$ cat src/rtl/serial_parity_rx.sv
// Serial frame receiver: start(0), DATA_W data bits LSB-first, parity, stop(1).
// Presents the received word with a one-cycle valid strobe plus parity/framing error flags.
module serial_parity_rx #(
  parameter int unsigned DATA_W     = 8,
  parameter bit          ODD_PARITY = 1'b0
) (
  input  logic              clk,
  input  logic              rst_n,
  input  logic              bit_in,
  input  logic              bit_valid,
  output logic [DATA_W-1:0] data_out,
  output logic              data_valid,
  output logic              parity_err,
  output logic              frame_err,
  output logic              busy
);

  localparam int unsigned CNT_W = $clog2(DATA_W) + 1;

  typedef enum logic [1:0] {
    IDLE,
    DATA,
    PARITY,
    STOP
  } state_t;

  state_t             state;
  logic [CNT_W-1:0]   bit_cnt;
  logic [DATA_W-1:0]  shift_reg;
  logic               par_acc;
  logic               par_mismatch;

  // Frame FSM; every register holds on cycles without bit_valid except the strobe.
  always_ff @(posedge clk or negedge rst_n) begin
    if (!rst_n) begin
      state        <= IDLE;
      bit_cnt      <= '0;
      shift_reg    <= '0;
      par_acc      <= 1'b0;
      par_mismatch <= 1'b0;
      data_out     <= '0;
      data_valid   <= 1'b0;
      parity_err   <= 1'b0;
      frame_err    <= 1'b0;
      busy         <= 1'b0;
    end else begin
      data_valid <= 1'b0;
      if (bit_valid) begin
        case (state)
          IDLE: begin
            if (!bit_in) begin
              state   <= DATA;
              bit_cnt <= '0;
              par_acc <= 1'b0;
              busy    <= 1'b1;
            end
          end
          DATA: begin
            // LSB arrives first, so after DATA_W shifts it sits in bit 0
            shift_reg <= {bit_in, shift_reg[DATA_W-1:1]};
            par_acc   <= par_acc ^ bit_in;
            bit_cnt   <= bit_cnt + CNT_W'(1);
            if (bit_cnt == CNT_W'(DATA_W - 1)) begin
              state <= PARITY;
            end
          end
          PARITY: begin
            par_mismatch <= bit_in ^ (par_acc ^ ODD_PARITY);
            state        <= STOP;
          end
          STOP: begin
            // A low stop bit is flagged only; it never doubles as a start bit
            data_out   <= shift_reg;
            parity_err <= par_mismatch;
            frame_err  <= ~bit_in;
            data_valid <= 1'b1;
            busy       <= 1'b0;
            state      <= IDLE;
          end
          default: begin
            state <= IDLE;
            busy  <= 1'b0;
          end
        endcase
      end
    end
  end

endmodule

$ cat config.mk
export PLATFORM = asap7
export DESIGN_NAME = serial_parity_rx
export DESIGN_NICKNAME = d
export VERILOG_FILES = /design/src/rtl/serial_parity_rx.sv
export SDC_FILE = /design/constraint.sdc
export NUM_CORES = 1
export LEC_CHECK = 0
export ABC_AREA = 1
export BUFFER_PORTS_ARGS = -buffer_cell BUFx2_ASAP7_75t_R
export CELL_PAD_IN_SITES_DETAIL_PLACEMENT = 1
export CELL_PAD_IN_SITES_GLOBAL_PLACEMENT = 2
export CORE_MARGIN = 2
export CORE_UTILIZATION = 44
export CORNER = WC
export DETAILED_ROUTE_END_ITERATION = 16
export PLACE_DENSITY_LB_ADDON = 0.1
export SLEW_MARGIN = 20
export SYNTH_ARGS = -nofsm -noshare
export SYNTH_HDL_FRONTEND = slang
export SYNTH_SLANG_ARGS = --single-unit
$ cat constraint.sdc
# times in ps, capacitances in fF
create_clock -name clk -period 560 [get_ports clk]
set_clock_uncertainty 15 [all_clocks]
set_input_delay 112 -clock clk [delete_from_list [all_inputs] [get_ports clk]]
set_output_delay 112 -clock clk [all_outputs]
set_load 0.5 [all_outputs]
==> impl_metrics.csv, run 1 <==
group,metric,value,unit
cells_and_area,final_util,52.7,%
synthesis,netlist_area,21.7,µm²
critical_path,crit_top_cell,"NAND2x2",
power,p_sw_share,42.9,%
power,p_clk_share,8.6,%
clocking,cts_max_path_buffers,2,
timing,fmax,2430,MHz
synthesis,synthDistinctLibCells,22,
detailed_routing,drc,0,
detailed_routing,wl,345,µm
place,hpwl,274,µm
die,rows,25,
worst_hold_path,hp-class,"primary input to flip-flop",
clocking,cts.repair.resized,0,
critical_path,timing_worst_setup_path_type,"flip-flop to flip-flop",
synthesis,synth_cells,135,
detailed_routing,top_layer,"M5",
detailed_routing,routed_via_density,5.48,
place,dp_cells,222,
global_routing,grt_pass1_wl,581,µm
critical_path,cp_slowest_stage_delay,159,ps
clocking,cts_max_level,1,
cells_and_area,drive_above_1_share,23.4,%
clocking,cts.sink_count,28,
cells_and_area,regArea,10.6,µm²
clocking,cts_post_setup_buffers_inserted,0,
timing,period_needed,412,ps
critical_path,worstSetupEndpointType,"flip-flop",
critical_path,worst-path-buf-inv,1,
timing,finalHoldViolCount,0,
detailed_routing,firstDrtPassIters,2,
clocking,insertion_delay,77,ps
die,io_pins,16,
power,power.total,204,µW
critical_path,crit_path_start_kind,"flip-flop",
cells_and_area,nFillCells,326,
critical_path,crit_chain,"NOR2x2 > NAND2x2 > BUFx6f > NAND2x2 > OAI21x1",
detailed_routing,routedLengthm2,130,µm
global_routing,grt_max_degree,29,
detailed_routing,via_count,1232,
detailed_routing,drt_iter0_drc,8,
timing,maxSlewHeadroom,39.2,%
cells_and_area,multi_input_area,8.73,µm²
outcome,status,"completed",
detailed_routing,drtAntennaViolNets,0,
clocking,root_buffer,"BUFx2",
detailed_routing,m4WireLength,22,µm
cells_and_area,fin_cells,225,
timing,worst_slew_pin_slew,194,ps
die,initial_utilization,46.1,%
power,power.net_switching,87.6,µW
power,sequentialPowerShare,43.7,%
detailed_routing,m3WireLength,187,µm
critical_path,crit_family,"flip-flops",
critical_path,path_max_fanout,11,
place,pre_cts_slack,118,ps
flow_run,maxCapViolations,0,
clocking,cts_buffers,3,
synthesis,yosysWarningCount,1,
timing,setup_viol,0,
power,power_density,8240,nW/µm²
clocking,cts.clk_slew.worst_paths,71,ps
cells_and_area,final_cell_mix,"28 x DFFASRHQNx1, 28 x TIEHIx1, 26 x OAI21x1",
global_routing,globalRouteTotalUtil,3.61,%
cells_and_area,diodes,0,
timing,finalCritPeriodShare,73.6,%
timing,rsz0062_at_grt,"false",
synthesis,synth-seq-cells,28,
timing,final.setup.tns,0,ps
cells_and_area,area_growth,14.2,%
critical_path,crit_arrival,444,ps
critical_path,cpMaxStageDelayCell,"DFFASRHQNx1",
die,chipHeight,11.0,µm
clocking,cts_tree,"done",
power,max-vdd-ir-drop,1.51,mV
power,combPwrFrac,47.7,%
timing,drv_slew,0,
global_routing,grt_pass1_vias,1253,
cells_and_area,nets,181,
timing,worst_slack,148,ps
die,dieWidth,11.0,µm
global_routing,grt_overflow,0,
synthesis,syn_avg_cell_area,0.161,µm²
power,internal_power,116,µW
place,placement.io_buffers,15,
die,core,47.0,µm²
clocking,holdBufCountCts,0,
die,die-area,121,µm²
detailed_routing,wl_per_cell,1.53,µm
synthesis,yosysSeqAreaShare,48.9,%
critical_path,cp.required,592,ps
power,cellLeakagePower,0.208,µW
place,gp_congestion,0.504,
[worst register-to-register path: cells and delay by family (launching register included)]
| family | cells | stage delay [ps] |
|---|---|---|
| simple gates | 3 | 137 |
| buf+inv | 1 | 60 |
| flops | 1 | 159 |
| compound gates | 1 | 13 |
[cell type report]
type / instances / area share (%)
Sequential cell: 28 / 42.8
Tap cell: 50 / 5.88
Tie cell: 28 / 4.94
Multi-Input combinational cell: 75 / 35.2
Clock buffer: 3 / 0.882
Inverter: 24 / 4.94
Timing Repair Buffer: 17 / 5.29
[layer usage]
metal	up-vias	global-route usage, %
M1	471	-
M2	713	7.41
M3	39	7.89
M4	9	1.27
M5	0	0.805
M6	0	0
M7	-	0
[path summary, 6_finish.rpt]
kind / start / to / slack (ps) / cells after the start
worst max-delay path: state[0] / data_out[7] / 148 / 5
worst min register to register: par_mismatch / parity_err / 65 / 1
worst min-delay path: bit_in / frame_err / 37 / 2
max in group asynchronous: rst_n / par_acc / 440 / 1
min in group asynchronous: rst_n / data_out[1] / 46 / 1
worst max register to register: state[0] / data_out[7] / 148 / 5
[kinds of logic (layout without fill, tap and decap cells)]
group	after synthesis	count (layout)	synth area share (%)
AOI/OAI and AO/OA	41	41	21.4
and+or+nand+nor	31	31	16.7
buffers and inverters	31	44	10.6
DFF	28	28	48.9
xor gates and xnor gates	3	3	2.22
other	1	28	0.202
[metrics by stage]
stage	hold slack, ps	area [µm²]
finish	37.0	24.8
CTS	37.1	24.8
global route	35.5	24.8
global placement	69.9	24.6
detailed placement	70.8	24.6
floorplan	63.7	22.9
[Yosys cell counts, drive strengths merged]
cell type / number / share of area, %
INV: 24 / 5.6
AND3: 1 / 0.40
OAI22: 1 / 0.67
NAND2: 21 / 11
DFFASRHQN: 28 / 49
TIEHI: 1 / 0.20
OAI21: 26 / 14
NAND3: 1 / 0.74
AO21: 8 / 3.2
BUF: 7 / 5.0
XOR2: 3 / 2.2
AOI211: 1 / 0.81
AOI21: 5 / 2.7
NOR2: 7 / 3.4
NOR3: 1 / 0.74
[power by group through the flow]
stage | registers, µW | logic [µW] | clock network, µW
floorplan | 84.7 | 93.3 | 0
global placement | 90.5 | 97.0 | 0
detailed placement | 91.2 | 99.1 | 0
CTS | 89.8 | 99.2 | 18.0
global route | 90.9 | 104 | 19.0
finish | 89.3 | 97.4 | 17.6
No activity file was read; power rests on OpenSTA's default activity.
==> run 2, diff against run 1 <==
--- a/config.mk
+++ b/config.mk
@@ -5,12 +5,12 @@
 export SDC_FILE = /design/constraint.sdc
 export NUM_CORES = 1
 export LEC_CHECK = 0
-export ABC_AREA = 1
+export ABC_AREA = 0
 export BUFFER_PORTS_ARGS = -buffer_cell BUFx2_ASAP7_75t_R
 export CELL_PAD_IN_SITES_DETAIL_PLACEMENT = 1
 export CELL_PAD_IN_SITES_GLOBAL_PLACEMENT = 2
 export CORE_MARGIN = 2
-export CORE_UTILIZATION = 44
+export CORE_UTILIZATION = 40
 export CORNER = WC
 export DETAILED_ROUTE_END_ITERATION = 16
 export PLACE_DENSITY_LB_ADDON = 0.1
==> constraint.sdc (replaced) <==
# times in ps, capacitances in fF
create_clock -name clk -period 380 [get_ports clk]
set_clock_uncertainty 15 [all_clocks]
set_input_delay 76 -clock clk [delete_from_list [all_inputs] [get_ports clk]]
set_output_delay 76 -clock clk [all_outputs]
set_load 0.5 [all_outputs]
==> run 2 against run 1 <==
Effect of this change: global-route usage decreased by 0.13 points; cell area shrank 6.7%; utilization shrank 3.5 points; non-clock buffer count up 1; highest routed layer unchanged; worst setup slack worse by 130 ps; sequential share of layout area increased by 3.1 points; flip-flop and latch count is the same; power grew 41%; via count decreased by 2.4%; critical endpoint is now data_out[5]; critical path type unchanged; largest cell class unchanged; cell count down 3.1%.
==> impl_metrics.csv, run 2 <==
group,metric,value,unit
critical_path,cp.required,422,ps
synthesis,synth-seq-cells,28,
detailed_routing,firstDrtPassIters,2,
timing,maxSlewHeadroom,39.4,%
synthesis,yosysSeqAreaShare,53.4,%
clocking,cts.sink_count,28,
synthesis,synth_top_cell_by_area,"DFFASRHQNx1",
timing,worst_slew_pin_slew,194,ps
detailed_routing,routedLengthm2,150,µm
detailed_routing,wl,332,µm
global_routing,grt_max_degree,29,
timing,finalHoldViolCount,0,
detailed_routing,top_layer,"M5",
clocking,holdBufCountCts,0,
synthesis,netlist_area,19.9,µm²
place,hpwl,246,µm
cells_and_area,final_cell_mix,"28 x DFFASRHQNx1, 28 x TIEHIx1, 20 x BUFx2",
synthesis,async_reset_ff_share,100,%
clocking,root_buffer,"BUFx2",
global_routing,grt_pass1_wl,566,µm
synthesis,syn_avg_cell_area,0.160,µm²
timing,fmax,2790,MHz
clocking,cts_max_level,1,
timing,drv_slew,0,
cells_and_area,diodes,0,
die,rows,25,
detailed_routing,m4WireLength,16,µm
place,placement.io_buffers,15,
power,power_density,12500,nW/µm²
power,cellLeakagePower,0.197,µW
die,chipHeight,11.1,µm
synthesis,yosysWarningCount,1,
place,pre_cts_slack,32.1,ps
cells_and_area,nFillCells,320,
detailed_routing,m3WireLength,160,µm
timing,worst_slack,21.3,ps
cells_and_area,nets,173,
synthesis,ys.flop_type,"DFFASRHQNx1",
cells_and_area,drive_above_1_share,32.1,%
die,core,47.0,µm²
detailed_routing,drt_iter0_drc,28,
detailed_routing,via_count,1203,
critical_path,timing_worst_setup_path_type,"flip-flop to flip-flop",
global_routing,globalRouteTotalUtil,3.48,%
clocking,cts_buffers,3,
die,dieWidth,11.1,µm
flow_run,maxCapViolations,0,
timing,period_needed,359,ps
detailed_routing,drc,0,
clocking,insertion_delay,79,ps
worst_hold_path,hp-class,"primary input to asynchronous set/reset pin",
synthesis,synthDistinctLibCells,25,
global_routing,grt_pass1_vias,1181,
cells_and_area,area_growth,16.3,%
die,io_pins,16,
timing,setup_viol,0,
outcome,status,"completed",
detailed_routing,routed_via_density,5.52,
die,initial_utilization,42.3,%
clocking,cts.clk_slew.worst_paths,79,ps
synthesis,synthMostInstantiatedCell,"DFFASRHQNx1",
power,max-vdd-ir-drop,2.05,mV
timing,final.setup.tns,0,ps
die,die-area,122,µm²
critical_path,path_max_fanout,21,
clocking,cts_post_setup_buffers_inserted,0,
synthesis,synth_cells,124,
timing,finalCritPeriodShare,94.4,%
synthesis,synth_top_area_share,53.4,%
synthesis,synth_commonest_cells,"28 x DFFASRHQNx1, 17 x INVx1, 15 x OA21x2, 14 x NAND2x1, 9 x AOI21x1",
critical_path,crit_arrival,401,ps
place,gp_congestion,0.505,
clocking,cts_tree,"done",
global_routing,grt_overflow,0,
synthesis,synth.area.top_cells,"DFFASRHQNx1 53%, OA21x2 7.7%, NAND2x1 6.2%, AOI21x1 5.3%, BUFx12f 4.0%",
critical_path,worstSetupEndpointType,"flip-flop",
detailed_routing,drtAntennaViolNets,0,
detailed_routing,wl_per_cell,1.52,µm
critical_path,crit_path_start_kind,"flip-flop",
timing,rsz0062_at_grt,"false",
clocking,cts.repair.resized,0,
clocking,cts_max_path_buffers,2,
==> run 2: cell types whose count changed in the layout (fill, tap and decap cells not counted), moves of 4 or more <==
cell	previous run	this run
OA21x2	0	15
AOI21x1	5	9
OAI21x1	26	4
AND2x2	0	8
NAND2x1	10	14
NAND2x2	11	1
==> run 2: worst paths after layout <==
path                       startpoint            to  slack [ps]  depth (start not counted)
setup / recovery             state[0]   data_out[5]          21                          4
hold / removal                  rst_n    parity_err           4                          1
setup reg to reg             state[0]   data_out[5]          21                          4
hold reg to reg            bit_cnt[3]    bit_cnt[3]          70                          1
max in group asynchronous       rst_n    bit_cnt[3]         297                          1
min in group clk               bit_in  shift_reg[7]          20                          2
==> run 2: cell families after synthesis <==
family,count (synthesis),share of synthesized area (%)
buffers and inverters,24,9.60
flip-flops,28,53.4
AND/OR/NAND/NOR,33,15.8
XOR/XNOR,1,0.806
other,1,0.220
AO/OA/AOI/OAI,37,20.2
==> run 2: per-stage QoR <==
step | cells | total power, µW | hold WS [ps] | cell area [µm²] | utilization (%)
2_1_floorplan | 151 | 243 | 32.8 | 21.1 | -
3_3_place_gp | 214 | 261 | 71.4 | 22.8 | 48.6
3_5_place_dp | 214 | 264 | 73.3 | 22.8 | 48.6
4_1_cts | 218 | 291 | 4.67 | 23.1 | 49.2
5_1_grt | 218 | 302 | 2.94 | 23.1 | 49.2
6_report | 218 | 288 | 3.71 | 23.1 | 49.2
==> run 2: cell type report <==
type	count	area, µm²	area share [%]
clock buffers	3	0.219	0.946
clock inverters	1	0.0729	0.315
inverters	19	0.889	3.85
multi-input cells	71	7.32	31.7
flip-flops and latches	28	10.6	45.9
well taps	50	1.46	6.31
tie cells	28	1.22	5.30
repair buffers	18	1.33	5.74
==> run 2: metal layers <==
metal / global-route usage (%) / vias up
M7: 0 / -
M6: 0 / 0
M5: 0.738 / 0
M4: 1.11 / 11
M3: 6.81 / 43
M2: 8.22 / 695
M1: - / 454
==> run 2: power breakdown <==
group / switching, µW / internal (µW)
clock network: 21.1 / 7.43
logic: 54.7 / 62.6
registers: 26.1 / 116
total: 102 / 186
==> run 2: critical path, cell delays in order, from the launching register on <==
cell	delay, ps
DFFASRHQNx1	154
INVx4	30
AND3x4	68
NAND2x1	27
OA21x2	35
==> run 3, diff against run 2 <==
==> constraint.sdc (replaced) <==
# times in ps, capacitances in fF
create_clock -name clk -period 330 [get_ports clk]
set_clock_uncertainty 15 [all_clocks]
set_input_delay 66 -clock clk [delete_from_list [all_inputs] [get_ports clk]]
set_output_delay 66 -clock clk [all_outputs]
set_load 0.5 [all_outputs]
==> run 3 against run 2 <==
Effect of this change: power increased by 23%; non-clock buffer count grew 11; cell area increased by 6.1%; critical path depth unchanged; sequential power up 14%; critical endpoint unchanged; highest routed layer unchanged.
==> impl_metrics.csv, run 3 (same netlist as run 2, synthesis figures left out) <==
group,metric,value,unit
outcome,status,"completed",
clocking,cts.sink_count,28,
detailed_routing,routed_via_density,5.44,
global_routing,grt_max_degree,29,
die,core,47.0,µm²
die,die-area,122,µm²
cells_and_area,area_growth,23.3,%
clocking,cts_buffers,3,
power,max-vdd-ir-drop,2.10,mV
place,dp_cells,216,
cells_and_area,diodes,0,
place,hpwl,249,µm
power,power_density,14400,nW/µm²
clocking,cts_max_path_buffers,2,
detailed_routing,firstDrtPassIters,2,
critical_path,crit_path_start_kind,"flip-flop",
die,io_pins,16,
clocking,root_buffer,"BUFx2",
global_routing,globalRouteTotalUtil,3.41,%
timing,fmax,3100,MHz
critical_path,crit_arrival,363,ps
die,rows,25,
place,gp_congestion,0.504,
detailed_routing,drt_iter0_drc,14,
cells_and_area,final_cell_mix,"28 x DFFASRHQNx1, 28 x TIEHIx1, 26 x BUFx2",
place,placement.io_buffers,15,
flow_run,maxCapViolations,0,
critical_path,reg2reg_slack,8,ps
clocking,insertion_delay,76,ps
power,internal_power,230,µW
critical_path,timing_worst_setup_path_type,"flip-flop to flip-flop",
clocking,cts_tree,"done",
timing,worst_slew_pin_slew,194,ps
critical_path,rr_worst_depth,4,
worst_hold_path,hp-class,"primary input to flip-flop",
global_routing,grt_pass1_wl,547,µm
clocking,cts.clk_slew.worst_paths,76,ps
cells_and_area,nets,186,
die,initial_utilization,42.3,%
timing,setup_viol,0,
detailed_routing,drc,0,
critical_path,cp.required,370,ps
timing,finalHoldViolCount,0,
power,cellLeakagePower,0.224,µW
critical_path,path_max_fanout,10,
detailed_routing,via_count,1257,
clocking,cts_max_level,1,
power,combPwrFrac,45.1,%
timing,finalCritPeriodShare,97.6,%
critical_path,crit_path_start,"state[0]",
critical_path,worstSetupEndpointType,"flip-flop",
timing,maxSlewHeadroom,39.3,%
global_routing,grt_pass1_vias,1179,
critical_path,crit_path_end,"data_out[5]",
critical_path,r2r-end,"data_out[5]",
timing,rsz0062_at_grt,"true",
die,chipHeight,11.1,µm
detailed_routing,drtAntennaViolNets,0,
timing,drv_slew,0,
power,power.total,354,µW
cells_and_area,drive_above_1_share,37.6,%
die,dieWidth,11.1,µm
cells_and_area,fin_cells,231,
detailed_routing,wl_per_cell,1.55,µm
global_routing,grt_overflow,0,
power,p_clk_share,9.1,%
timing,period_needed,322,ps
detailed_routing,wl,357,µm
power,sequentialPowerShare,45.8,%
power,p_sw_share,35.0,%
power,power.net_switching,124,µW
critical_path,r2r-start,"state[0]",
[run 3: cell types whose count changed in the layout (fill, tap and decap cells not counted), sizes merged]
cell  change
AND3      +1
NOR2      +1
BUF      +11
[run 3: stage by stage]
step | setup slack [ps] | area (µm²) | utilization, % | setup TNS (ps) | hold slack (ps)
final | 7.79 | 24.5 | 52.2 | 0 | 16.1
after global routing | -2.64 | 24.5 | 52.2 | -3.74 | 9.65
after CTS | 0.216 | 23.5 | 50.1 | 0 | 13.9
after detailed placement | 8.05 | 23.1 | 49.1 | 0 | 72.9
after global placement | 9.02 | 23.1 | 49.1 | 0 | 71.6
after floorplan | -2.11 | 21.1 | - | -2.11 | 22.8
[run 3: timing repair]
| item | in CTS | in global routing |
|---|---|---|
| cloned | 0 | 2 |
| pin swaps | 1 | 3 |
| setup endpoints to repair | 1 | 24 |
| setup buffers | 1 | 7 |
| gates resized for setup | 0 | 6 |
| hold buffers | 1 | 0 |
| endpoints found under the hold margin | 28 | 0 |
[run 3: power groups by stage]
stage               Clock [µW]  Combinational, µW  Sequential, µW
floorplan                    0                120             162
global placement             0                141             165
detailed placement           0                143             166
CTS                       33.1                144             163
global route              35.9                170             165
finish                    32.0                160             162
[run 3: how the worst min path moves through the flow]
stage | end | cells past startpoint | slack, ps | start
2_1_floorplan | bit_cnt[0] | 0 | 23 | rst_n
3_3_place_gp | bit_cnt[3] | 1 | 72 | bit_cnt[3]
3_5_place_dp | shift_reg[0] | 1 | 73 | shift_reg[0]
4_1_cts | shift_reg[7] | 2 | 14 | bit_in
5_1_grt | frame_err | 3 | 10 | bit_in
6_report | frame_err | 3 | 16 | bit_in
[run 3: worst max-delay path: stages, from the launching register on]
cell and delay [ps]:
DFFASRHQNx1 138, INVx4 31, AND3x4 58, NAND2x1 23, OA21x2 35
[run 3: layout make-up]
class,instances,area (µm²)
flip-flops and latches,28,10.6
well taps,50,1.46
inverters,19,0.889
repair buffers,29,2.32
fillers,326,22.5
clock buffers,3,0.219
multi-input cells,73,7.73
tie cells,28,1.22
clock inverters,1,0.0729
[run 3: layer usage]
layer	wire length, µm	vias up	share of wire [%]	GRT usage [%]
M7	0	-	0	0
M6	0	0	0	0
M1	-	483	-	-
M3	182	52	51	6.88
M2	140	711	39	7.29
M4	24	11	6.7	1.40
M5	10	0	2.8	1.01
